Note: the PDK is modified. The flow below ran on IHP SG13G2 with a modified .lib file, in which the cells' delays, pin capacitances and power were randomly rescaled. The results are therefore not those of the original IHP SG13G2. The other PDK files (.lef, .gds, wire RC) are unchanged.

<file path="src/rtl/byte_stripe_n.sv">
// byte_stripe_n: round-robin striper of DW-bit symbols (with K flags) across
// up to LANES output lanes. Run-time active lane count, flush with pad
// symbols, registered one-cycle word strobe and a wrapping word counter.
//
// Handshake: IN_VALID qualifies D/DK for the current edge and is always
// accepted (no ready). OUT_VALID is a one-cycle strobe with no backpressure;
// LANE_* hold the last emitted word between strobes.
module byte_stripe_n #(
    parameter int              LANES   = 4,
    parameter int              DW      = 8,
    parameter logic [DW-1:0]   PAD_SYM = 8'hF7,
    parameter int              PW      = $clog2(LANES)
) (
    input  logic                CLK,
    input  logic                RESET,
    input  logic                IN_VALID,
    input  logic [DW-1:0]       D,
    input  logic                DK,
    input  logic [PW-1:0]       ACT_M1,
    input  logic                FLUSH,
    output logic [LANES*DW-1:0] LANE_DATA,
    output logic [LANES-1:0]    LANE_DK,
    output logic [LANES-1:0]    LANE_EN,
    output logic                OUT_VALID,
    output logic                OUT_PADDED,
    output logic [15:0]         WORD_CNT
);

    logic [PW-1:0]       ptr_q, ptr_d;
    logic [PW-1:0]       act_q, act_d;
    logic [DW-1:0]       stg_sym_q [LANES];
    logic [DW-1:0]       stg_sym_d [LANES];
    logic                stg_k_q   [LANES];
    logic                stg_k_d   [LANES];
    logic [LANES*DW-1:0] lane_data_q, lane_data_d;
    logic [LANES-1:0]    lane_dk_q, lane_dk_d;
    logic [LANES-1:0]    lane_en_q, lane_en_d;
    logic                out_valid_q, out_valid_d;
    logic                out_padded_q, out_padded_d;
    logic [15:0]         word_cnt_q, word_cnt_d;

    // Lane count in force for the word being filled: at a word boundary the
    // live ACT_M1 applies immediately, otherwise the value latched at the start.
    logic [PW-1:0] act_eff;
    logic          complete;
    logic          pad_emit;

    // Next-state: accept symbol, detect word completion or flush, build word.
    always_comb begin
        ptr_d        = ptr_q;
        act_d        = act_q;
        stg_sym_d    = stg_sym_q;
        stg_k_d      = stg_k_q;
        lane_data_d  = lane_data_q;
        lane_dk_d    = lane_dk_q;
        lane_en_d    = lane_en_q;
        out_valid_d  = 1'b0;
        out_padded_d = 1'b0;
        word_cnt_d   = word_cnt_q;

        act_eff  = (ptr_q == '0) ? ACT_M1 : act_q;
        complete = IN_VALID && (ptr_q == act_eff);
        pad_emit = FLUSH && (IN_VALID || (ptr_q != '0)) && !complete;

        if (ptr_q == '0) begin
            act_d = ACT_M1;
        end

        if (IN_VALID) begin
            stg_sym_d[ptr_q] = D;
            stg_k_d[ptr_q]   = DK;
            ptr_d            = ptr_q + PW'(1);
        end

        if (complete || pad_emit) begin
            ptr_d        = '0;
            out_valid_d  = 1'b1;
            out_padded_d = pad_emit;
            word_cnt_d   = word_cnt_q + 16'd1;
            for (int k = 0; k < LANES; k++) begin
                if (PW'(k) > act_eff) begin
                    lane_data_d[k*DW +: DW] = '0;
                    lane_dk_d[k]            = 1'b0;
                    lane_en_d[k]            = 1'b0;
                end else begin
                    lane_en_d[k] = 1'b1;
                    if (IN_VALID && (PW'(k) == ptr_q)) begin
                        // completing / last symbol bypasses the staging array
                        lane_data_d[k*DW +: DW] = D;
                        lane_dk_d[k]            = DK;
                    end else if ((PW'(k) > ptr_q) || ((PW'(k) == ptr_q) && !IN_VALID)) begin
                        // lane never filled in this word: only reachable on flush
                        lane_data_d[k*DW +: DW] = PAD_SYM;
                        lane_dk_d[k]            = 1'b1;
                    end else begin
                        lane_data_d[k*DW +: DW] = stg_sym_q[k];
                        lane_dk_d[k]            = stg_k_q[k];
                    end
                end
            end
        end
    end

    // State and output registers; reset discards any partial word.
    always_ff @(posedge CLK or posedge RESET) begin
        if (RESET) begin
            ptr_q        <= '0;
            act_q        <= PW'(LANES - 1);
            for (int k = 0; k < LANES; k++) begin
                stg_sym_q[k] <= '0;
                stg_k_q[k]   <= 1'b0;
            end
            lane_data_q  <= '0;
            lane_dk_q    <= '0;
            lane_en_q    <= '0;
            out_valid_q  <= 1'b0;
            out_padded_q <= 1'b0;
            word_cnt_q   <= '0;
        end else begin
            ptr_q        <= ptr_d;
            act_q        <= act_d;
            stg_sym_q    <= stg_sym_d;
            stg_k_q      <= stg_k_d;
            lane_data_q  <= lane_data_d;
            lane_dk_q    <= lane_dk_d;
            lane_en_q    <= lane_en_d;
            out_valid_q  <= out_valid_d;
            out_padded_q <= out_padded_d;
            word_cnt_q   <= word_cnt_d;
        end
    end

    assign LANE_DATA  = lane_data_q;
    assign LANE_DK    = lane_dk_q;
    assign LANE_EN    = lane_en_q;
    assign OUT_VALID  = out_valid_q;
    assign OUT_PADDED = out_padded_q;
    assign WORD_CNT   = word_cnt_q;

endmodule

</file>
<file path="config.mk">
export PLATFORM = ihp-sg13g2
export DESIGN_NAME = byte_stripe_n
export DESIGN_NICKNAME = d
export VERILOG_FILES = /design/src/rtl/byte_stripe_n.sv
export SDC_FILE = /design/constraint.sdc
export NUM_CORES = 1
export LEC_CHECK = 0
export ABC_AREA = 1
export BUFFER_PORTS_ARGS = -buffer_cell sg13g2_buf_2
export CAP_MARGIN = 40
export CORE_MARGIN = 35
export CORE_UTILIZATION = 61
export CTS_BUF_LIST = sg13g2_buf_2
export DETAILED_ROUTE_END_ITERATION = 10
export LIB_FILES = /design/modified/sg13g2_stdcell_typ_1p20V_25C.lib
export PLACE_DENSITY = 0.89
export SYNTH_ARGS = -nofsm -noshare
export SYNTH_HDL_FRONTEND = slang
export SYNTH_SLANG_ARGS = --single-unit
</file>
<file path="constraint.sdc">
create_clock -name CLK -period 2.9 [get_ports CLK]
set_input_delay 0.58 -clock CLK [delete_from_list [all_inputs] [get_ports CLK]]
set_output_delay 0.58 -clock CLK [all_outputs]
set_load 0.01 [all_outputs]
</file>
<file path="ihp-sg13g2_excerpts/config.mk">
# From ihp-sg13g2/config.mk (excerpt)
# The design's config.mk overrides what is set with ?=.
export DONT_USE_CELLS += \
sg13g2_lgcp_1 \
sg13g2_sighold \
sg13g2_slgcp_1 \
sg13g2_dfrbp_2
export IO_PLACER_V ?= Metal2
export IO_PLACER_H ?= Metal3
export CORE_MARGIN ?= 17.5
export PLACE_DENSITY ?= 0.65
export MIN_ROUTING_LAYER    ?= Metal2
export MAX_ROUTING_LAYER    ?= Metal5
</file>
<file path="ihp-sg13g2_excerpts/tech.lef">
# From ihp-sg13g2/lef/sg13g2_tech.lef (excerpt)
LAYER Metal2
  TYPE ROUTING ;
  DIRECTION VERTICAL ;
  PITCH 0.48 ;
  WIDTH 0.20 ;
END Metal2
LAYER Metal3
  TYPE ROUTING ;
  DIRECTION HORIZONTAL ;
  PITCH 0.42 ;
  WIDTH 0.20 ;
END Metal3
LAYER Metal4
  TYPE ROUTING ;
  DIRECTION VERTICAL ;
  PITCH 0.48 ;
  WIDTH 0.20 ;
END Metal4
LAYER Metal5
  TYPE ROUTING ;
  DIRECTION HORIZONTAL ;
  PITCH 0.42 ;
  WIDTH 0.20 ;
END Metal5
# From ihp-sg13g2/lef/sg13g2_stdcell.lef (excerpt)
SITE CoreSite
  CLASS CORE ;
  SIZE 0.48 BY 3.78 ;
END CoreSite
</file>
<file path="ihp-sg13g2_excerpts/setRC.tcl">
# From ihp-sg13g2/setRC.tcl (excerpt)
# kohm/um and pF/um, for estimates until the routed wires are extracted.
set_layer_rc -layer Metal2 -resistance 2.53519E-03 -capacitance 1.69121E-04
set_layer_rc -layer Metal3 -resistance 1.54329E-03 -capacitance 1.82832E-04
set_layer_rc -layer Metal4 -resistance 6.31424E-04 -capacitance 1.66454E-04
set_layer_rc -layer Metal5 -resistance 6.84051E-04 -capacitance 8.57431E-05
set_wire_rc -signal -resistance 2.07259E-03 -capacitance 1.73072E-04
set_wire_rc -clock -resistance 2.48603E-03 -capacitance 1.44812E-04
</file>
<file path="ihp-sg13g2_excerpts/modified/cells.lib">
/* modified .lib: these are not the original PDK's values */
/* An excerpt, not the whole library; the values are the modified ones that the flow read. It holds,
   for a selection of cell families, the type with the most instances after synthesis of run 1. Some
   cells of the worst setup path after synthesis of run 1 are included. Some of that path's arcs
   have their delay table, with only the index points near the path's slews and loads. Further
   tables are examples, with their first few index points only. Everything else is left out. */
/* /design/modified/sg13g2_stdcell_typ_1p20V_25C.lib (modified) */
library (sg13g2_stdcell_typ_1p20V_25C) {
  delay_model : table_lookup;
  capacitive_load_unit (1,pf);
  leakage_power_unit : "1pW";
  time_unit : "1ns";
  voltage_unit : "1V";
  nom_voltage : 1.2;
  power_lut_template (POWER_7x7ds1) {
    variable_1 : input_transition_time;
    variable_2 : total_output_net_capacitance;
  }
  lu_table_template (TIMING_DELAY_7x7ds1) {
    variable_1 : input_net_transition;
    variable_2 : total_output_net_capacitance;
  }
  power_lut_template (passive_POWER_7x1ds1) {
    variable_1 : input_transition_time;
  }
  cell (sg13g2_a21oi_1) {
    area : 9.072;
    cell_leakage_power : 105.319;
    pin (Y) {
      direction : "output";
      function : "!((A1*A2)+B1)";
      timing () {
        related_pin : "A1";
        timing_sense : negative_unate;
        timing_type : combinational;
        cell_rise (TIMING_DELAY_7x7ds1) {
          index_1 ("0.0186, 0.0966, 0.174");
          index_2 ("0.001, 0.0234");
          values ( \
            "0.0408119, 0.155472", \
            "0.0632036, 0.183711", \
            "0.0754608, 0.207453" \
          );
        }
      }
    }
    pin (A1) {
      direction : "input";
      capacitance : 0.00268239;
    }
    pin (A2) {
      direction : "input";
      capacitance : 0.00271405;
    }
    pin (B1) {
      direction : "input";
      capacitance : 0.00256168;
    }
  }
  cell (sg13g2_and3_1) {
    area : 12.7008;
    cell_leakage_power : 170.128;
    pin (X) {
      direction : "output";
      function : "(A*B*C)";
      timing () {
        related_pin : "A";
        timing_sense : positive_unate;
        timing_type : combinational;
        cell_rise (TIMING_DELAY_7x7ds1) {
          index_1 ("0.0186, 0.0966");
          index_2 ("0.001, 0.0234");
          values ( \
            "0.0719203, 0.132406", \
            "0.09736, 0.158254" \
          );
        }
      }
    }
    pin (A) {
      direction : "input";
      capacitance : 0.00273858;
    }
    pin (B) {
      direction : "input";
      capacitance : 0.00271556;
    }
    pin (C) {
      direction : "input";
      capacitance : 0.00272428;
    }
  }
  cell (sg13g2_buf_8) {
    area : 23.5872;
    cell_leakage_power : 457.175;
    pin (X) {
      direction : "output";
      function : "A";
      timing () {
        related_pin : "A";
        timing_sense : positive_unate;
        timing_type : combinational;
        cell_rise (TIMING_DELAY_7x7ds1) {
          index_1 ("0.0186, 0.0966, 0.174");
          index_2 ("0.001, 0.1872");
          values ( \
            "0.0435789, 0.100395", \
            "0.0730692, 0.130802", \
            "0.0922553, 0.15152" \
          );
        }
      }
    }
    pin (A) {
      direction : "input";
      capacitance : 0.00659565;
    }
  }
  cell (sg13g2_dfrbpq_1) {
    area : 48.9888;
    cell_leakage_power : 403.308;
    pin (Q) {
      direction : "output";
      function : "IQ";
      timing () {
        related_pin : "CLK";
        timing_sense : non_unate;
        timing_type : rising_edge;
        cell_rise (TIMING_DELAY_7x7ds1) {
          index_1 ("0.0186, 0.0966, 0.174");
          index_2 ("0.001, 0.0234");
          values ( \
            "0.12036, 0.170598", \
            "0.14929, 0.199971", \
            "0.169055, 0.219643" \
          );
        }
      }
    }
    pin (CLK) {
      direction : "input";
      capacitance : 0.00193878;
      internal_power () {
        rise_power (passive_POWER_7x1ds1) {
          index_1 ("0.0186, 0.0966, 0.174");
          values ( \
            "0.0149132, 0.0143917, 0.0144273" \
          );
        }
      }
    }
    pin (D) {
      direction : "input";
      capacitance : 0.000993734;
    }
    pin (RESET_B) {
      direction : "input";
      capacitance : 0.00356066;
    }
    ff (IQ,IQN) {
      clear : "RESET_B'";
      clocked_on : "CLK";
      next_state : "D";
    }
  }
  cell (sg13g2_inv_1) {
    area : 5.4432;
    cell_leakage_power : 69.9336;
    pin (Y) {
      direction : "output";
      function : "!(A)";
      timing () {
        related_pin : "A";
        timing_sense : negative_unate;
        timing_type : combinational;
        cell_fall (TIMING_DELAY_7x7ds1) {
          index_1 ("0.0186, 0.0966");
          index_2 ("0.001, 0.0234");
          values ( \
            "0.0200826, 0.0728697", \
            "0.040081, 0.119028" \
          );
        }
      }
    }
    pin (A) {
      direction : "input";
      capacitance : 0.00223661;
    }
  }
  cell (sg13g2_mux2_1) {
    area : 18.144;
    cell_leakage_power : 295.607;
    pin (X) {
      direction : "output";
      function : "(!S*A0)+(S*A1)";
      timing () {
        related_pin : "A0";
        timing_sense : positive_unate;
        timing_type : combinational;
        cell_rise (TIMING_DELAY_7x7ds1) {
          index_1 ("0.0186, 0.0966");
          index_2 ("0.001, 0.0234, 0.039");
          values ( \
            "0.049768, 0.0942547, 0.122218", \
            "0.0721395, 0.116836, 0.14486" \
          );
        }
      }
    }
    pin (A0) {
      direction : "input";
      capacitance : 0.0020298;
    }
    pin (A1) {
      direction : "input";
      capacitance : 0.00210577;
    }
    pin (S) {
      direction : "input";
      capacitance : 0.00368673;
    }
  }
  cell (sg13g2_nand2_1) {
    area : 7.2576;
    cell_leakage_power : 74.746;
    pin (Y) {
      direction : "output";
      function : "!(A*B)";
      timing () {
        related_pin : "A";
        timing_sense : negative_unate;
        timing_type : combinational;
        cell_rise (TIMING_DELAY_7x7ds1) {
          index_1 ("0.0186, 0.0966");
          index_2 ("0.001, 0.0234, 0.039");
          values ( \
            "0.0147667, 0.0564592, 0.0845624", \
            "0.0284086, 0.0841834, 0.113289" \
          );
        }
      }
      internal_power () {
        related_pin : "B";
        rise_power (POWER_7x7ds1) {
          index_1 ("0.0186, 0.0966");
          index_2 ("0.001, 0.0234");
          values ( \
            "0.00212915, 0.00229019", \
            "0.00196264, 0.0021416" \
          );
        }
      }
    }
    pin (A) {
      direction : "input";
      capacitance : 0.00285707;
    }
    pin (B) {
      direction : "input";
      capacitance : 0.00294834;
    }
  }
  cell (sg13g2_nand3_1) {
    area : 9.072;
    pin (Y) {
      direction : "output";
      function : "!(A*B*C)";
      timing () {
        related_pin : "A";
        timing_sense : negative_unate;
        timing_type : combinational;
        cell_fall (TIMING_DELAY_7x7ds1) {
          index_1 ("0.0186, 0.0966");
          index_2 ("0.001, 0.0234, 0.039");
          values ( \
            "0.0285542, 0.117158, 0.177649", \
            "0.0451234, 0.141103, 0.201938" \
          );
        }
      }
    }
    pin (A) {
      direction : "input";
      capacitance : 0.00285097;
    }
    pin (B) {
      direction : "input";
      capacitance : 0.0029794;
    }
    pin (C) {
      direction : "input";
      capacitance : 0.00294938;
    }
  }
  cell (sg13g2_nor2_1) {
    area : 7.2576;
    cell_leakage_power : 95.362;
    pin (Y) {
      direction : "output";
      function : "!(A+B)";
    }
    pin (A) {
      direction : "input";
      capacitance : 0.00310149;
    }
    pin (B) {
      direction : "input";
      capacitance : 0.00297744;
    }
  }
  cell (sg13g2_nor2_2) {
    area : 10.8864;
    pin (Y) {
      direction : "output";
      function : "!(A+B)";
      timing () {
        related_pin : "B";
        timing_sense : negative_unate;
        timing_type : combinational;
        cell_rise (TIMING_DELAY_7x7ds1) {
          index_1 ("0.0186, 0.0966");
          index_2 ("0.001, 0.0234");
          values ( \
            "0.0254699, 0.0814401", \
            "0.0422996, 0.109258" \
          );
        }
      }
    }
    pin (A) {
      direction : "input";
      capacitance : 0.00591939;
    }
    pin (B) {
      direction : "input";
      capacitance : 0.00571641;
    }
  }
  cell (sg13g2_o21ai_1) {
    area : 9.072;
    cell_leakage_power : 84.8488;
    pin (Y) {
      direction : "output";
      function : "!((A1+A2)*B1)";
      timing () {
        related_pin : "A1";
        timing_sense : negative_unate;
        timing_type : combinational;
        cell_rise (TIMING_DELAY_7x7ds1) {
          index_1 ("0.0186, 0.0966, 0.174");
          index_2 ("0.001, 0.0234");
          values ( \
            "0.0614942, 0.205737", \
            "0.0877204, 0.235549", \
            "0.104773, 0.261064" \
          );
        }
      }
      internal_power () {
        related_pin : "B1";
        rise_power (POWER_7x7ds1) {
          index_1 ("0.0186, 0.0966, 0.174");
          index_2 ("0.001, 0.0234");
          values ( \
            "0.00200232, 0.00260952", \
            "0.00182099, 0.00233046", \
            "0.0019963, 0.00215943" \
          );
        }
      }
    }
    pin (A1) {
      direction : "input";
      capacitance : 0.00306811;
    }
    pin (A2) {
      direction : "input";
      capacitance : 0.00303995;
    }
    pin (B1) {
      direction : "input";
      capacitance : 0.00292076;
    }
  }
  cell (sg13g2_xnor2_1) {
    area : 14.5152;
    cell_leakage_power : 146.075;
    pin (Y) {
      direction : "output";
      function : "!(A^B)";
      timing () {
        related_pin : "A";
        timing_sense : non_unate;
        timing_type : combinational;
        cell_rise (TIMING_DELAY_7x7ds1) {
          index_1 ("0.0186, 0.0966");
          index_2 ("0.001, 0.0234, 0.039");
          values ( \
            "0.0380773, 0.13049, 0.193443", \
            "0.0573565, 0.153008, 0.216215" \
          );
        }
      }
    }
    pin (A) {
      direction : "input";
      capacitance : 0.00449743;
    }
    pin (B) {
      direction : "input";
      capacitance : 0.00407065;
    }
  }
}
</file>
Results with the modified .lib:
Word level (Yosys, flattened, before mapping):

Index checks and enable logic that the tools add are counted.

* register bits: 98
* output and inout bits: 58
* word-level logic and storage cells: 89
* input port bits: 15

* bitwise logic cells: 1
* $add $sub $neg: 2
* reduce and logical (&&, ||, !) cells: 22
* eq/ne operators: 4
* mux-type cells: 36
* order comparisons: 8

Operators by type and width (count)
* 8-bit 2-to-1 mux: 12
* 32-bit bitwise mux: 1
* 1-bit 2-to-1 mux: 17
* 16-bit by 1-bit adder with 16-bit output (second input constant): 1
* 8-bit demux with 2-bit select: 1
* 1-bit logical AND: 12
* 2-bit greater-than comparator (first input constant): 4
* 2-bit 2-to-1 mux: 3
* 1-bit logical OR: 5
* 4-bit bitwise mux: 1
* 2-bit == test (first input constant): 2
* 1-bit by 2-bit greater-than comparator with 1-bit output (first input constant): 2
* 2-bit nonzero test: 2
* 3-bit >= comparator (second input constant): 1
* 3-bit by 1-bit less-than comparator with 1-bit output (second input constant): 1
* 2-bit inverter with 3-bit output: 1
* 2-bit by 1-bit adder with 2-bit output (second input constant): 1
* 1-bit demux with 2-bit select: 1
* 1-bit by 2-bit == test with 1-bit output (first input constant): 1
* 2-bit == test: 1
* 1-bit logical NOT: 2
* 2-bit logical NOT: 1

Depth between registers and ports, before layout:

Gate-level depths: netlist of run 1.

* depth after elaboration: 8
* gate-level depth with buffers: 14
* depth with buffers taken out: 12

Worst setup path after synthesis of run 1:

OpenSTA, ideal clock, no wires.

* path kind: input to register
* start point: in IN_VALID
* end point: reg word_cnt_q[15] (netlist: WORD_CNT[15])
* required time: 2.811 ns
* slack: 1.744 ns
* library setup time: 0.089 ns
* data arrival time: 1.068 ns
* cell stages on the path: 12
* path through: inv_1 nor2_2 nand3_1 nand2_1 nand2_2 nand2_1 buf_8 nand3_1 nor2b_2 nand2_1 nand2_1 nand2_1

* longest elaborated chain between the ends: 4
* elaborated cells on any way between the ends: 6

RTL lines
* start, declared: RTL line 16 `input logic IN_VALID,`
* 1-bit logical OR or 1-bit logical AND (tied branches): RTL line 63, 62
* 1-bit logical AND or 1-bit logical NOT (tied branches): RTL line 63 `pad_emit = FLUSH && (IN_VALID || (ptr_q != '0)) && !complete;`
* 1-bit logical AND: RTL line 63
* 1-bit logical OR (*): RTL line 75 `if (complete || pad_emit) begin`
* end signal, assigned: RTL line 129 `word_cnt_q <= word_cnt_d;`
* end, declared: RTL line 40 `logic [15:0] word_cnt_q, word_cnt_d;`

Every way passes the cells marked *; elsewhere a longest branch is shown, timed or not.
A chain may end at the register's enable or synchronous reset.

Worst setup path in the final report of run 1:

* start point: in IN_VALID
* end point: reg lane_data_q[31] (netlist: LANE_DATA[31])

* longest elaborated chain between the ends: 6
* elaborated cells on any way between the ends: 13

RTL lines
* 1-bit logical NOT: RTL line 91 `end else if ((PW'(k) > ptr_q) || ((PW'(k) == ptr_q) && !IN_VALID)) begin`
* 1-bit logical AND: RTL line 91
* 1-bit logical OR: RTL line 91
* 8-bit 2-to-1 mux: RTL line 91
* 8-bit 2-to-1 mux: RTL line 87 `if (IN_VALID && (PW'(k) == ptr_q)) begin`
* 8-bit 2-to-1 mux: RTL line 81 `if (PW'(k) > act_eff) begin`
* end signal, assigned: RTL line 124 `lane_data_q <= lane_data_d;`
* end, declared: RTL line 35 `logic [LANES*DW-1:0] lane_data_q, lane_data_d;`

Several ways; a longest one is shown, not always the timed one.

Use of the excerpt's cells after synthesis of run 1:

Cells by type
* dfrbpq_1: count 89, total area 4360.0 um2
* nand2_1: count 67, total area 486.3 um2
* o21ai_1: count 53, total area 480.8 um2
* inv_1: count 46, total area 250.4 um2
* nor2_1: count 25, total area 181.4 um2
* a21oi_1: count 22, total area 199.6 um2
* xnor2_1: count 11, total area 159.7 um2
* mux2_1: count 9, total area 163.3 um2
* nand3_1: count 9, total area 81.6 um2
* buf_8: count 8, total area 188.7 um2
* and3_1: count 3, total area 38.1 um2
* nor2_2: count 2, total area 21.8 um2
* other types (15): count 50, total area 582.4 um2
* all cells: count 394, total area 7194.1 um2

Cell delays on the worst setup path before layout of run 1:

OpenSTA, ideal clock, no wires.

* path kind: input to register
* arrival at the input port: 0.5800 ns

Arcs
* inv_1: arc A->Y, edge in and out rise->fall, input transition 0.0000 ns, fanout 3, load capacitance 0.0147 pF, cell delay 0.0437 ns, output arrival 0.6237 ns
* nor2_2: arc B->Y, edge in and out fall->rise, input transition 0.0469 ns, fanout 2, load capacitance 0.0087 pF, cell delay 0.0522 ns, output arrival 0.6759 ns
* nand3_1: arc C->Y, edge in and out rise->fall, input transition 0.0478 ns, fanout 1, load capacitance 0.0028 pF, cell delay 0.0506 ns, output arrival 0.7265 ns
* nand2_1: arc A->Y, edge in and out fall->rise, input transition 0.0326 ns, fanout 1, load capacitance 0.0056 pF, cell delay 0.0263 ns, output arrival 0.7529 ns
* nand2_2: arc A->Y, edge in and out rise->fall, input transition 0.0237 ns, fanout 2, load capacitance 0.0057 pF, cell delay 0.0257 ns, output arrival 0.7786 ns
* nand2_1: arc A->Y, edge in and out fall->rise, input transition 0.0199 ns, fanout 1, load capacitance 0.0067 pF, cell delay 0.0257 ns, output arrival 0.8043 ns
* buf_8: arc A->X, edge in and out rise->rise, input transition 0.0293 ns, fanout 10, load capacitance 0.0626 pF, cell delay 0.0664 ns, output arrival 0.8707 ns
* nand3_1: arc A->Y, edge in and out rise->fall, input transition 0.0347 ns, fanout 2, load capacitance 0.0097 pF, cell delay 0.0669 ns, output arrival 0.9376 ns
* nor2b_2: arc A->Y, edge in and out fall->rise, input transition 0.0689 ns, fanout 3, load capacitance 0.0100 pF, cell delay 0.0594 ns, output arrival 0.9971 ns
* nand2_1: arc A->Y, edge in and out rise->fall, input transition 0.0550 ns, fanout 1, load capacitance 0.0028 pF, cell delay 0.0319 ns, output arrival 1.0290 ns
* nand2_1: arc A->Y, edge in and out fall->rise, input transition 0.0232 ns, fanout 1, load capacitance 0.0029 pF, cell delay 0.0192 ns, output arrival 1.0482 ns
* nand2_1: arc A->Y, edge in and out rise->fall, input transition 0.0195 ns, fanout 1, load capacitance 0.0010 pF, cell delay 0.0198 ns, output arrival 1.0679 ns

* data arrival time: 1.0679 ns
* required time: 2.8114 ns
* slack: 1.7435 ns

Results with the modified .lib:
==> results of run 1 <==
-- path summary, 6_finish.rpt --
path,cells after the start,slack [ns],endpoint,start
hold reg to reg,1,0.21,LANE_EN[0]$_DFFE_PP0P_,LANE_EN[0]$_DFFE_PP0P_
min in group asynchronous,2,0.54,OUT_PADDED$_DFF_PP0_,RESET
hold / removal,1,0.21,LANE_EN[0]$_DFFE_PP0P_,LANE_EN[0]$_DFFE_PP0P_
setup / recovery,15,1.35,LANE_DATA[31]$_DFFE_PP0P_,IN_VALID
max in group asynchronous,7,1.63,LANE_DK[2]$_DFFE_PP0P_,RESET
setup reg to reg,15,1.37,LANE_DATA[31]$_DFFE_PP0P_,ptr_q[1]$_DFFE_PP0P_
-- cell type report --
| type | count | area [um2] |
|---|---|---|
| clock buffers | 24 | 218 |
| fillers | 493 | 2980 |
| inverters | 52 | 323 |
| multi-input cells | 241 | 2280 |
| flip-flops and latches | 89 | 4360 |
| repair buffers | 108 | 914 |
-- cell families (layout without fill, tap and decap cells) --
group,count (synthesis),after routing,share of synthesized area
buffers and inverters,64,184,0.0769
flip-flops,89,89,0.606
AND/OR/NAND/NOR,126,126,0.141
AO/OA/AOI/OAI,92,92,0.125
multiplexers,9,9,0.0227
XOR/XNOR,14,14,0.0282
-- flip-flops by register name, summed over array words and instances, names as in the netlist, 2 cells and up --
name	flops
WORD_CNT	16
stg_sym_q	24
LANE_DATA	32
LANE_DK	4
stg_k_q	3
LANE_EN	4
act_q	2
ptr_q	2
-- per-stage QoR --
step                      instances  power (mW)  setup WS, ns  hold WS [ns]   util
final                           514        4.96          1.35         0.206  0.731
after global routing            514        5.17          1.24         0.224  0.731
after CTS                       514        4.99          1.37         0.209  0.731
after detailed placement        490        4.61          1.13         0.199  0.712
after global placement          490        4.54          1.24         0.195  0.712
after floorplan                 394        4.21          1.10         0.207      -
-- cell usage in the layout (no fill, tap or decap) --
cell | Yosys | final
a21o_1 | 17 | 17
a21oi_1 | 22 | 22
and2_1 | 2 | 2
and3_1 | 3 | 3
buf_1 | 0 | 36
buf_2 | 3 | 96
dfrbpq_1 | 89 | 89
inv_1 | 46 | 46
inv_2 | 2 | 2
inv_4 | 2 | 2
inv_8 | 2 | 2
mux2_1 | 9 | 9
nand2_1 | 67 | 67
nand2_2 | 7 | 7
nand2b_1 | 3 | 3
nand3_1 | 9 | 9
nand3b_1 | 1 | 1
nand4_1 | 2 | 2
nor2_1 | 25 | 25
nor2_2 | 2 | 2
nor2b_1 | 1 | 1
nor2b_2 | 2 | 2
nor3_1 | 2 | 2
o21ai_1 | 53 | 53
xnor2_1 | 11 | 11
xor2_1 | 3 | 3
-- metal layers --
layer	wire length, um	vias up	global-route usage
Metal3	6050	72	0.0921
Metal1	-	1573	-
Metal2	7960	1468	0.161
Metal5	0	-	0
Metal4	526	0	0.000139
-- power groups by stage --
stage | clock [mW] | combinational [mW] | sequential [mW]
final | 0.381 | 1.25 | 3.32
after global routing | 0.421 | 1.40 | 3.35
after CTS | 0.384 | 1.28 | 3.32
after detailed placement | 0 | 1.26 | 3.35
after global placement | 0 | 1.21 | 3.33
after floorplan | 0 | 0.838 | 3.37
==> reports/qor.yml, run 1 <==
clk_path_buf_depth: 2
synth.distinct_cells: 27
irDropWorstVdd_v: 0.00794
yosysTopAreaCellShare: 0.606
grt_max_degree: 17
syn_area_um2: 7190
required_ns: 3.02
switchingPower_mw: 1.06
rsz0062_at_grt: "false"
netlist_instances: 394
start_util: 0.650
grt_overflow: 0
grt_pass1_vias: 3199
core_area_um2: 11100
yosysSeqAreaShare: 0.606
p_int_mw: 3.89
vias_per_cell: 6.06
yosysWarningCount: 1
violations: "fanout limit"
gp_congestion: 0.511
synth_flop_cell: "dfrbpq_1"
synthTopCellsByArea: "dfrbpq_1 61%, nand2_1 6.8%, o21ai_1 6.7%, inv_1 3.5%, a21o_1 3.0%"
worst_path_most_repeated_cell: "buf_1"
first_iter_violations: 213
critical_path.startpoint_type: "input pin"
slew_headroom: 0.898
setup_viol: 0
skew_ns: 0.00973
drt-wirelength-per-cell_um: 28.3
numCtsBuffers: 17
period_share: 0.535
cp_cell_sequence: "buf_2 > inv_1 > nor2_2 > nand3_1 > nand2_1 > nand2_2 > nand2_1 > buf_1 > buf_1 > buf_1 > nand2_2 > inv_4 > buf_1 > o21ai_1 > o21ai_1"
final_area_um2: 8100
critPathMaxStageDelay_ns: 0.15
die_y_um: 179
cp.buffers_inverters: 7
cts_resized: 0
drt_wl_total_um: 14500
worstMarginPinSlew_ns: 0.255
tns_ns: 0
holdCritPathClass: "reg -> reg"
crit_path_end_kind: "flip-flop"
slew_violations: 0
cts_setup_buffers: 0
io_buffers: 72
diodes: 0
crit_path_max_fanout: 8
drtAntennaViolNets: 0
hpwl_um: 11600
drt_pass1_iterations: 4
rows: 27
power_frac_comb: 0.253
drc: 0
htreeDepth: 4
clock-sinks: 89
cap_violations: 0
postPlaceCellArea_um2: 7880
clock_latency_ns: 0.23
swShare: 0.214
holdBufCountCts: 0
area_growth_syn_to_layout_pct: 12.5
synth_nets: 409
outcome: "complete, but fails checks"
ios: 73
seq_power_share: 0.670
antenna_found_initial: 0
fin_crit_ns: 1.55
cp.arrival_ns: 1.67
fmax_mhz: 645
cts_tree: "built"
drv_fanout: 1
synth_common_cells: "89 x dfrbpq_1, 67 x nand2_1, 53 x o21ai_1"
routed-via-count: 3113
drive_gt1_frac: 0.220
die_x_um: 179
root_buffer: "buf_2"
cpLargestDelayFamily: "buffers and inverters"
power.density_nw_per_um2: 612
avgSynthCellArea_um2: 18.3
p_clk_frac: 0.077
worst-setup-path-type: "in -> reg"
die_area_um2: 31900
finalNetCount: 524
clkTransAtPathRegs_ns: 0.04
finalHoldViolCount: 0
slowest_stage: "buf_1"
synth-seq-cells: 89
yosysTopAreaCell: "dfrbpq_1"
tap_cells: 0
yosysMostFrequentCell: "dfrbpq_1"
p_leak_nw: 222
grt_pass1_wl_um: 21800
grt_usage: 0.0615
Note: power is estimated with default switching activity, not from simulation.
==> run 2, diff against run 1 <==
--- a/config.mk
+++ b/config.mk
@@ -9,11 +9,11 @@
 export BUFFER_PORTS_ARGS = -buffer_cell sg13g2_buf_2
 export CAP_MARGIN = 40
 export CORE_MARGIN = 35
-export CORE_UTILIZATION = 61
+export CORE_UTILIZATION = 51
 export CTS_BUF_LIST = sg13g2_buf_2
 export DETAILED_ROUTE_END_ITERATION = 10
 export LIB_FILES = /design/modified/sg13g2_stdcell_typ_1p20V_25C.lib
-export PLACE_DENSITY = 0.89
+export PLACE_DENSITY = 0.79
 export SYNTH_ARGS = -nofsm -noshare
 export SYNTH_HDL_FRONTEND = slang
 export SYNTH_SLANG_ARGS = --single-unit
==> constraint.sdc (replaced) <==
create_clock -name CLK -period 1.4 [get_ports CLK]
set_input_delay 0.28 -clock CLK [delete_from_list [all_inputs] [get_ports CLK]]
set_output_delay 0.28 -clock CLK [all_outputs]
set_load 0.01 [all_outputs]
Results with the modified .lib:
==> run 2 against run 1 <==
Net effect:
- the flow still finishes with violations (fanout limit)
- clock-buffer cell count unchanged
- register-to-register slack lost 1.1 ns
- non-clock buffer count up 1
- clock skew fell by 0.0028 ns
- sequential power rose by 110%
- global-route usage down 0.89 points
- hold slack gained 0.0031 ns
- final cell count rose by 0.19%
- first-iteration DRC count down 54%
- total power is 110% higher
==> reports/qor.yml, run 2 (synthesis gave the netlist of run 1 again) <==
outcome: "complete, but fails checks"
violations: "fanout limit"
drt_wl_total_um: 14100  # -3.3%
die_x_um: 189  # +5.7%
finalHoldViolCount: 0  # unchanged
final_common_cell: "buf_2"
drt_pass1_iterations: 4  # unchanged
antenna_found_initial: 0  # unchanged
r2r_setup_slack_ns: 0.26  # -1.11 ns
layout_common_cells: "101 x buf_2, 89 x dfrbpq_1, 67 x nand2_1"
die_area_um2: 35600  # +12%
pre_cts_ws_ns: 0.199  # -0.935 ns
tns_ns: 0  # unchanged
root_buffer: "buf_2"
setup_viol: 0  # unchanged
rows: 30  # +11%
clock_latency_ns: 0.23  # about the same
grt_overflow: 0  # unchanged
clk_path_buf_depth: 2  # unchanged
power.density_nw_per_um2: 1260  # +110%
slew_headroom: 0.900  # +0.00191
cts_setup_buffers: 0  # unchanged
drt-wirelength-per-cell_um: 27.3  # -3.5%
largest_register_ffs: 32  # unchanged
finalNetCount: 525  # +0.19%
holdBufCountCts: 0  # unchanged
drc: 0  # unchanged
grt_max_degree: 17  # unchanged
critical_path.startpoint_type: "flip-flop"
fin_crit_ns: 1.14
slew_violations: 0  # unchanged
period_share: 0.815
cap_violations: 0  # unchanged
fmax_mhz: 877
worst-setup-path-type: "reg -> reg"
tap_cells: 0  # unchanged
crit_path_end_kind: "flip-flop"
required_ns: 1.54  # -1.48 ns
skew_ns: 0.00689  # -0.00285 ns
drv_fanout: 1  # unchanged
r2r-end: "LANE_DATA[31]$_DFFE_PP0P_"
holdCritPathClass: "in -> reg"
grt_pass1_vias: 3167  # -1.0%
hpwl_um: 11300  # -2.7%
crit_path_max_fanout: 8  # unchanged
hold_start: "D[1]"
ios: 73  # unchanged
htreeDepth: 4  # unchanged
first_iter_violations: 99  # -54%
reg2regPathDepth: 12  # -3
worst_slack_ns: 0.260  # -1.09 ns
rsz0062_at_grt: "false"
gp_congestion: 0.534  # +4.5%
io_buffers: 72  # unchanged
hold_depth: 2  # +1
whs_endpoint: "stg_sym_q[9]$_DFFE_PP0P_"
clock-sinks: 89  # unchanged
cp.arrival_ns: 1.28  # -0.39 ns
cts_tree: "built"
clkTransAtPathRegs_ns: 0.05  # about the same
p_leak_nw: 364  # +64%
cts_resized: 0  # unchanged
vias_per_cell: 5.72  # -5.5%
grt_pass1_wl_um: 21300  # -2.6%
drive_gt1_frac: 0.231  # +0.0112
diodes: 0  # unchanged
area_growth_syn_to_layout_pct: 12.8
drtAntennaViolNets: 0  # unchanged
worstMarginPinSlew_ns: 0.250  # -0.00479 ns
die_y_um: 189  # +5.7%
r2r_start: "ptr_q[1]$_DFFE_PP0P_"
start_util: 0.535  # -0.115
grt_usage: 0.0526  # -0.00895
numCtsBuffers: 17  # unchanged
routed-via-count: 2947  # -5.3%
irDropWorstVdd_v: 0.0110  # +39%
core_area_um2: 13400  # +21%
==> run 2: cell types whose count changed in the layout (fill, tap and decap cells not counted) <==
cell,previous run,this run
buf_2,96,101
buf_1,36,32
inv_1,46,45
inv_2,2,3
==> run 2: worst max-delay path by stage <==
stage | from | end | slack [ns]
detailed placement | IN_VALID | LANE_DK[3]$_DFFE_PP0P_ | 0.20
global route | ptr_q[1]$_DFFE_PP0P_ | LANE_DATA[31]$_DFFE_PP0P_ | 0.17
floorplan | RESET | LANE_DATA[0]$_DFFE_PP0P_ | 0.44
global placement | IN_VALID | LANE_DK[3]$_DFFE_PP0P_ | 0.26
CTS | ptr_q[1]$_DFFE_PP0P_ | LANE_DATA[31]$_DFFE_PP0P_ | 0.27
finish | ptr_q[1]$_DFFE_PP0P_ | LANE_DATA[31]$_DFFE_PP0P_ | 0.26
==> run 2: worst max-delay path, stage by stage (launching register included) <==
cell	delay, ns
dfrbpq_1	0.22
nor2_1	0.11
nand2_1	0.07
nand3_1	0.03
nand2_1	0.04
nand2_2	0.03
nand2_1	0.16
buf_2	0.13
nand2_2	0.03
inv_4	0.02
buf_1	0.10
o21ai_1	0.06
o21ai_1	0.05
==> run 2: per-stage QoR <==
stage	util	hold slack, ns	power (mW)	cells	instance area [um2]
global placement	0.587	0.198	9.44	491	7900
finish	0.604	0.209	10.2	515	8110
floorplan	-	0.207	8.71	394	7200
detailed placement	0.587	0.200	9.53	491	7900
CTS	0.604	0.198	10.3	515	8110
global route	0.604	0.177	10.7	515	8110
==> run 2: cell type report <==
| class | instances | area [um2] |
|---|---|---|
| clock buffer | 24 | 218 |
| multi-input combinational | 241 | 2280 |
| sequential | 89 | 4360 |
| fill | 719 | 5330 |
| timing repair buffer | 109 | 931 |
| inverter | 52 | 325 |
==> run 2: layer usage <==
metal,global-route usage,up-vias,routed length [um]
Metal1,-,1570,-
Metal2,0.125,1340,7420
Metal3,0.0882,35,6370
Metal4,0,2,241
Metal5,0,-,26
==> run 2: where the power goes <==
group / switching (mW) / total, mW / internal (mW)
Sequential: 0.302 / 6.86 / 6.56
Clock: 0.430 / 0.778 / 0.348
Combinational: 1.39 / 2.56 / 1.17
Total: 2.12 / 10.2 / 8.08
==> run 3, diff against run 2 <==
--- a/config.mk
+++ b/config.mk
@@ -9,11 +9,11 @@
 export BUFFER_PORTS_ARGS = -buffer_cell sg13g2_buf_2
 export CAP_MARGIN = 40
 export CORE_MARGIN = 35
-export CORE_UTILIZATION = 51
+export CORE_UTILIZATION = 56
 export CTS_BUF_LIST = sg13g2_buf_2
 export DETAILED_ROUTE_END_ITERATION = 10
 export LIB_FILES = /design/modified/sg13g2_stdcell_typ_1p20V_25C.lib
-export PLACE_DENSITY = 0.79
+export PLACE_DENSITY = 0.83
 export SYNTH_ARGS = -nofsm -noshare
 export SYNTH_HDL_FRONTEND = slang
 export SYNTH_SLANG_ARGS = --single-unit
==> constraint.sdc (replaced) <==
create_clock -name CLK -period 1.05 [get_ports CLK]
set_input_delay 0.21 -clock CLK [delete_from_list [all_inputs] [get_ports CLK]]
set_output_delay 0.21 -clock CLK [all_outputs]
set_load 0.01 [all_outputs]
Results with the modified .lib:
==> run 3 against run 2 <==
Net effect:
- the run still ends with fanout limit unresolved
- clock skew increased by 0.0041 ns
- utilization increased by 6.0 points
- sequential share of layout area decreased by 0.83 points
- register-to-register slack got worse by 0.18 ns
- via count increased by 7.1%
- global-route usage increased by 0.65 points
- final area increased by 1.6%
- critical endpoint is now LANE_DATA[30]$_DFFE_PP0P_
==> reports/qor.yml, run 3 (synthesis gave the netlist of run 1 again) <==
routed-via-count: 3155  # +7.1%
antenna_found_initial: 0  # unchanged
ios: 73  # unchanged
crit_path_end_kind: "flip-flop"
required_ns: 1.17  # -0.37 ns
p_leak_nw: 292  # -20%
cap_violations: 0  # unchanged
core_area_um2: 12400  # -7.6%
irDropWorstVdd_v: 0.0160  # +45%
critPathMaxStageDelay_ns: 0.17  # -0.05 ns
hpwl_um: 11700  # +4.3%
holdCritPathClass: "in -> reg"
holdBufCountCts: 0  # unchanged
drt-wirelength-per-cell_um: 27.9  # +2.1%
clk_path_buf_depth: 2  # unchanged
metal4_usage: 0  # unchanged
use_metal2: 0.151  # +0.0261
grt_overflow: 0  # unchanged
clock_latency_ns: 0.23  # about the same
fmax_mhz: 1030  # +17%
slew_headroom: 0.893  # -0.00708
root_buffer: "buf_2"
drive_gt1_frac: 0.232  # +0.00101
grt_max_degree: 17  # unchanged
cp_cell_sequence: "buf_1 > nand2_1 > inv_1 > nand2_1 > nand2_1 > nand2_2 > nand2_1 > buf_2 > nand2_2 > inv_4 > buf_2 > o21ai_1 > o21ai_1"
worst-setup-path-type: "reg -> reg"
largest_register_ffs: 32  # unchanged
crit_path_max_fanout: 6  # -2
cts_tree: "built"
numCtsBuffers: 17  # unchanged
fin_crit_ns: 0.975  # -0.165 ns
metal3_usage: 0.0909  # +0.00267
worst_path_most_repeated_cell: "nand2_1"
drtAntennaViolNets: 0  # unchanged
finalNetCount: 540  # +2.9%
slowest_stage: "dfrbpq_2"
grt-busiest-layer: "Metal2"
drc: 0  # unchanged
period_share: 0.929  # +0.114
gp_congestion: 0.510  # -4.5%
grt_pass1_wl_um: 22400  # +5.2%
grt_usage: 0.0590  # +0.00646
finalHoldViolCount: 0  # unchanged
skew_ns: 0.0110  # +0.00413 ns
die_y_um: 183  # -2.9%
outcome: "complete, but fails checks"
die_area_um2: 33600  # -5.7%
drt_wl_total_um: 14800  # +5.1%
start_util: 0.579  # +0.0443
htreeDepth: 4  # unchanged
worstMarginPinSlew_ns: 0.268  # +0.0178 ns
power.density_nw_per_um2: 1670  # +33%
rows: 29  # -3.3%
nFillCells: 630  # -12%
grt_pass1_vias: 3150  # -0.54%
total_power_mw: 13.8  # +35%
drt_pass1_iterations: 4  # unchanged
io_buffers: 72  # unchanged
setup_viol: 0  # unchanged
diodes: 0  # unchanged
area_growth_syn_to_layout_pct: 14.6
vias_per_cell: 5.95  # +4.0%
tap_cells: 0  # unchanged
drv_fanout: 1  # unchanged
cp.arrival_ns: 1.10  # -0.18 ns
layout_common_cells: "103 x buf_2, 88 x dfrbpq_1, 67 x nand2_1"
critical_path.startpoint_type: "flip-flop"
first_iter_violations: 128  # +29%
final_common_cell: "buf_2"
slew_violations: 0  # unchanged
violations: "fanout limit"
clock-sinks: 89  # unchanged
die_x_um: 183  # -2.9%
clkTransAtPathRegs_ns: 0.05  # about the same
holdWs_ns: 0.149  # -0.0606 ns
[run 3: cell types whose count changed in the layout (fill, tap and decap cells not counted)]
cell,before,now
buf_2,101,103
dfrbpq_2,0,1
buf_8,0,1
dfrbpq_1,89,88
buf_1,32,44
[run 3: per-layer routing]
| layer | vias up | wire (um) | share of wire |
|---|---|---|---|
| Metal1 | 1602 | - | - |
| Metal2 | 1451 | 7900 | 0.53 |
| Metal3 | 102 | 6330 | 0.43 |
| Metal4 | 0 | 545 | 0.037 |
| Metal5 | - | 0 | 0 |
[run 3: cell type report]
type | instances | area, um2 | share of cell area
Timing Repair Buffer | 124 | 1060 | 0.129
Multi-Input combinational cell | 241 | 2280 | 0.277
Clock buffer | 24 | 218 | 0.0264
Sequential cell | 89 | 4360 | 0.529
Inverter | 52 | 325 | 0.0394
[run 3: path summary, 6_finish.rpt]
kind	from	end	slack, ns	cells past startpoint
setup / recovery	ptr_q[0]$_DFFE_PP0P_	LANE_DATA[30]$_DFFE_PP0P_	0.07	13
max in group asynchronous	RESET	LANE_DATA[23]$_DFFE_PP0P_	0.53	4
hold reg to reg	LANE_EN[0]$_DFFE_PP0P_	LANE_EN[0]$_DFFE_PP0P_	0.21	1
setup reg to reg	ptr_q[0]$_DFFE_PP0P_	LANE_DATA[30]$_DFFE_PP0P_	0.07	13
min in group asynchronous	RESET	WORD_CNT[2]$_DFFE_PP0P_	0.19	2
hold / removal	D[3]	stg_sym_q[27]$_DFFE_PP0P_	0.15	3
[run 3: worst max-delay path: cells and delay by family, from the launching register on]
kind | cells | cell delay (ns)
AOI/OAI and AO/OA | 2 | 0.08
buffers and inverters | 5 | 0.34
and+or+nand+nor | 6 | 0.28
DFF | 1 | 0.17
[run 3: per-stage QoR]
step                setup WS, ns  area [um2]   TNS, ns  std cells   util
global route            -0.00535        8240  -0.00535        530  0.664
global placement          0.0814        7960         0        500  0.641
finish                    0.0748        8240         0        530  0.664
CTS                       0.0104        8180         0        524  0.659
floorplan                  0.157        7200         0        394      -
detailed placement        0.0324        7960         0        500  0.641
[run 3: what timing repair did]
item	in CTS	in global routing
setup buffers	0	6
setup endpoints to repair	0	33
gates resized for setup	0	6
[run 3: where the power goes]
group	total, mW	switching (mW)	internal, mW
combinational	3.62	1.94	1.68
sequential	9.15	0.397	8.75
clock	1.03	0.565	0.464
total	13.8	2.90	10.9
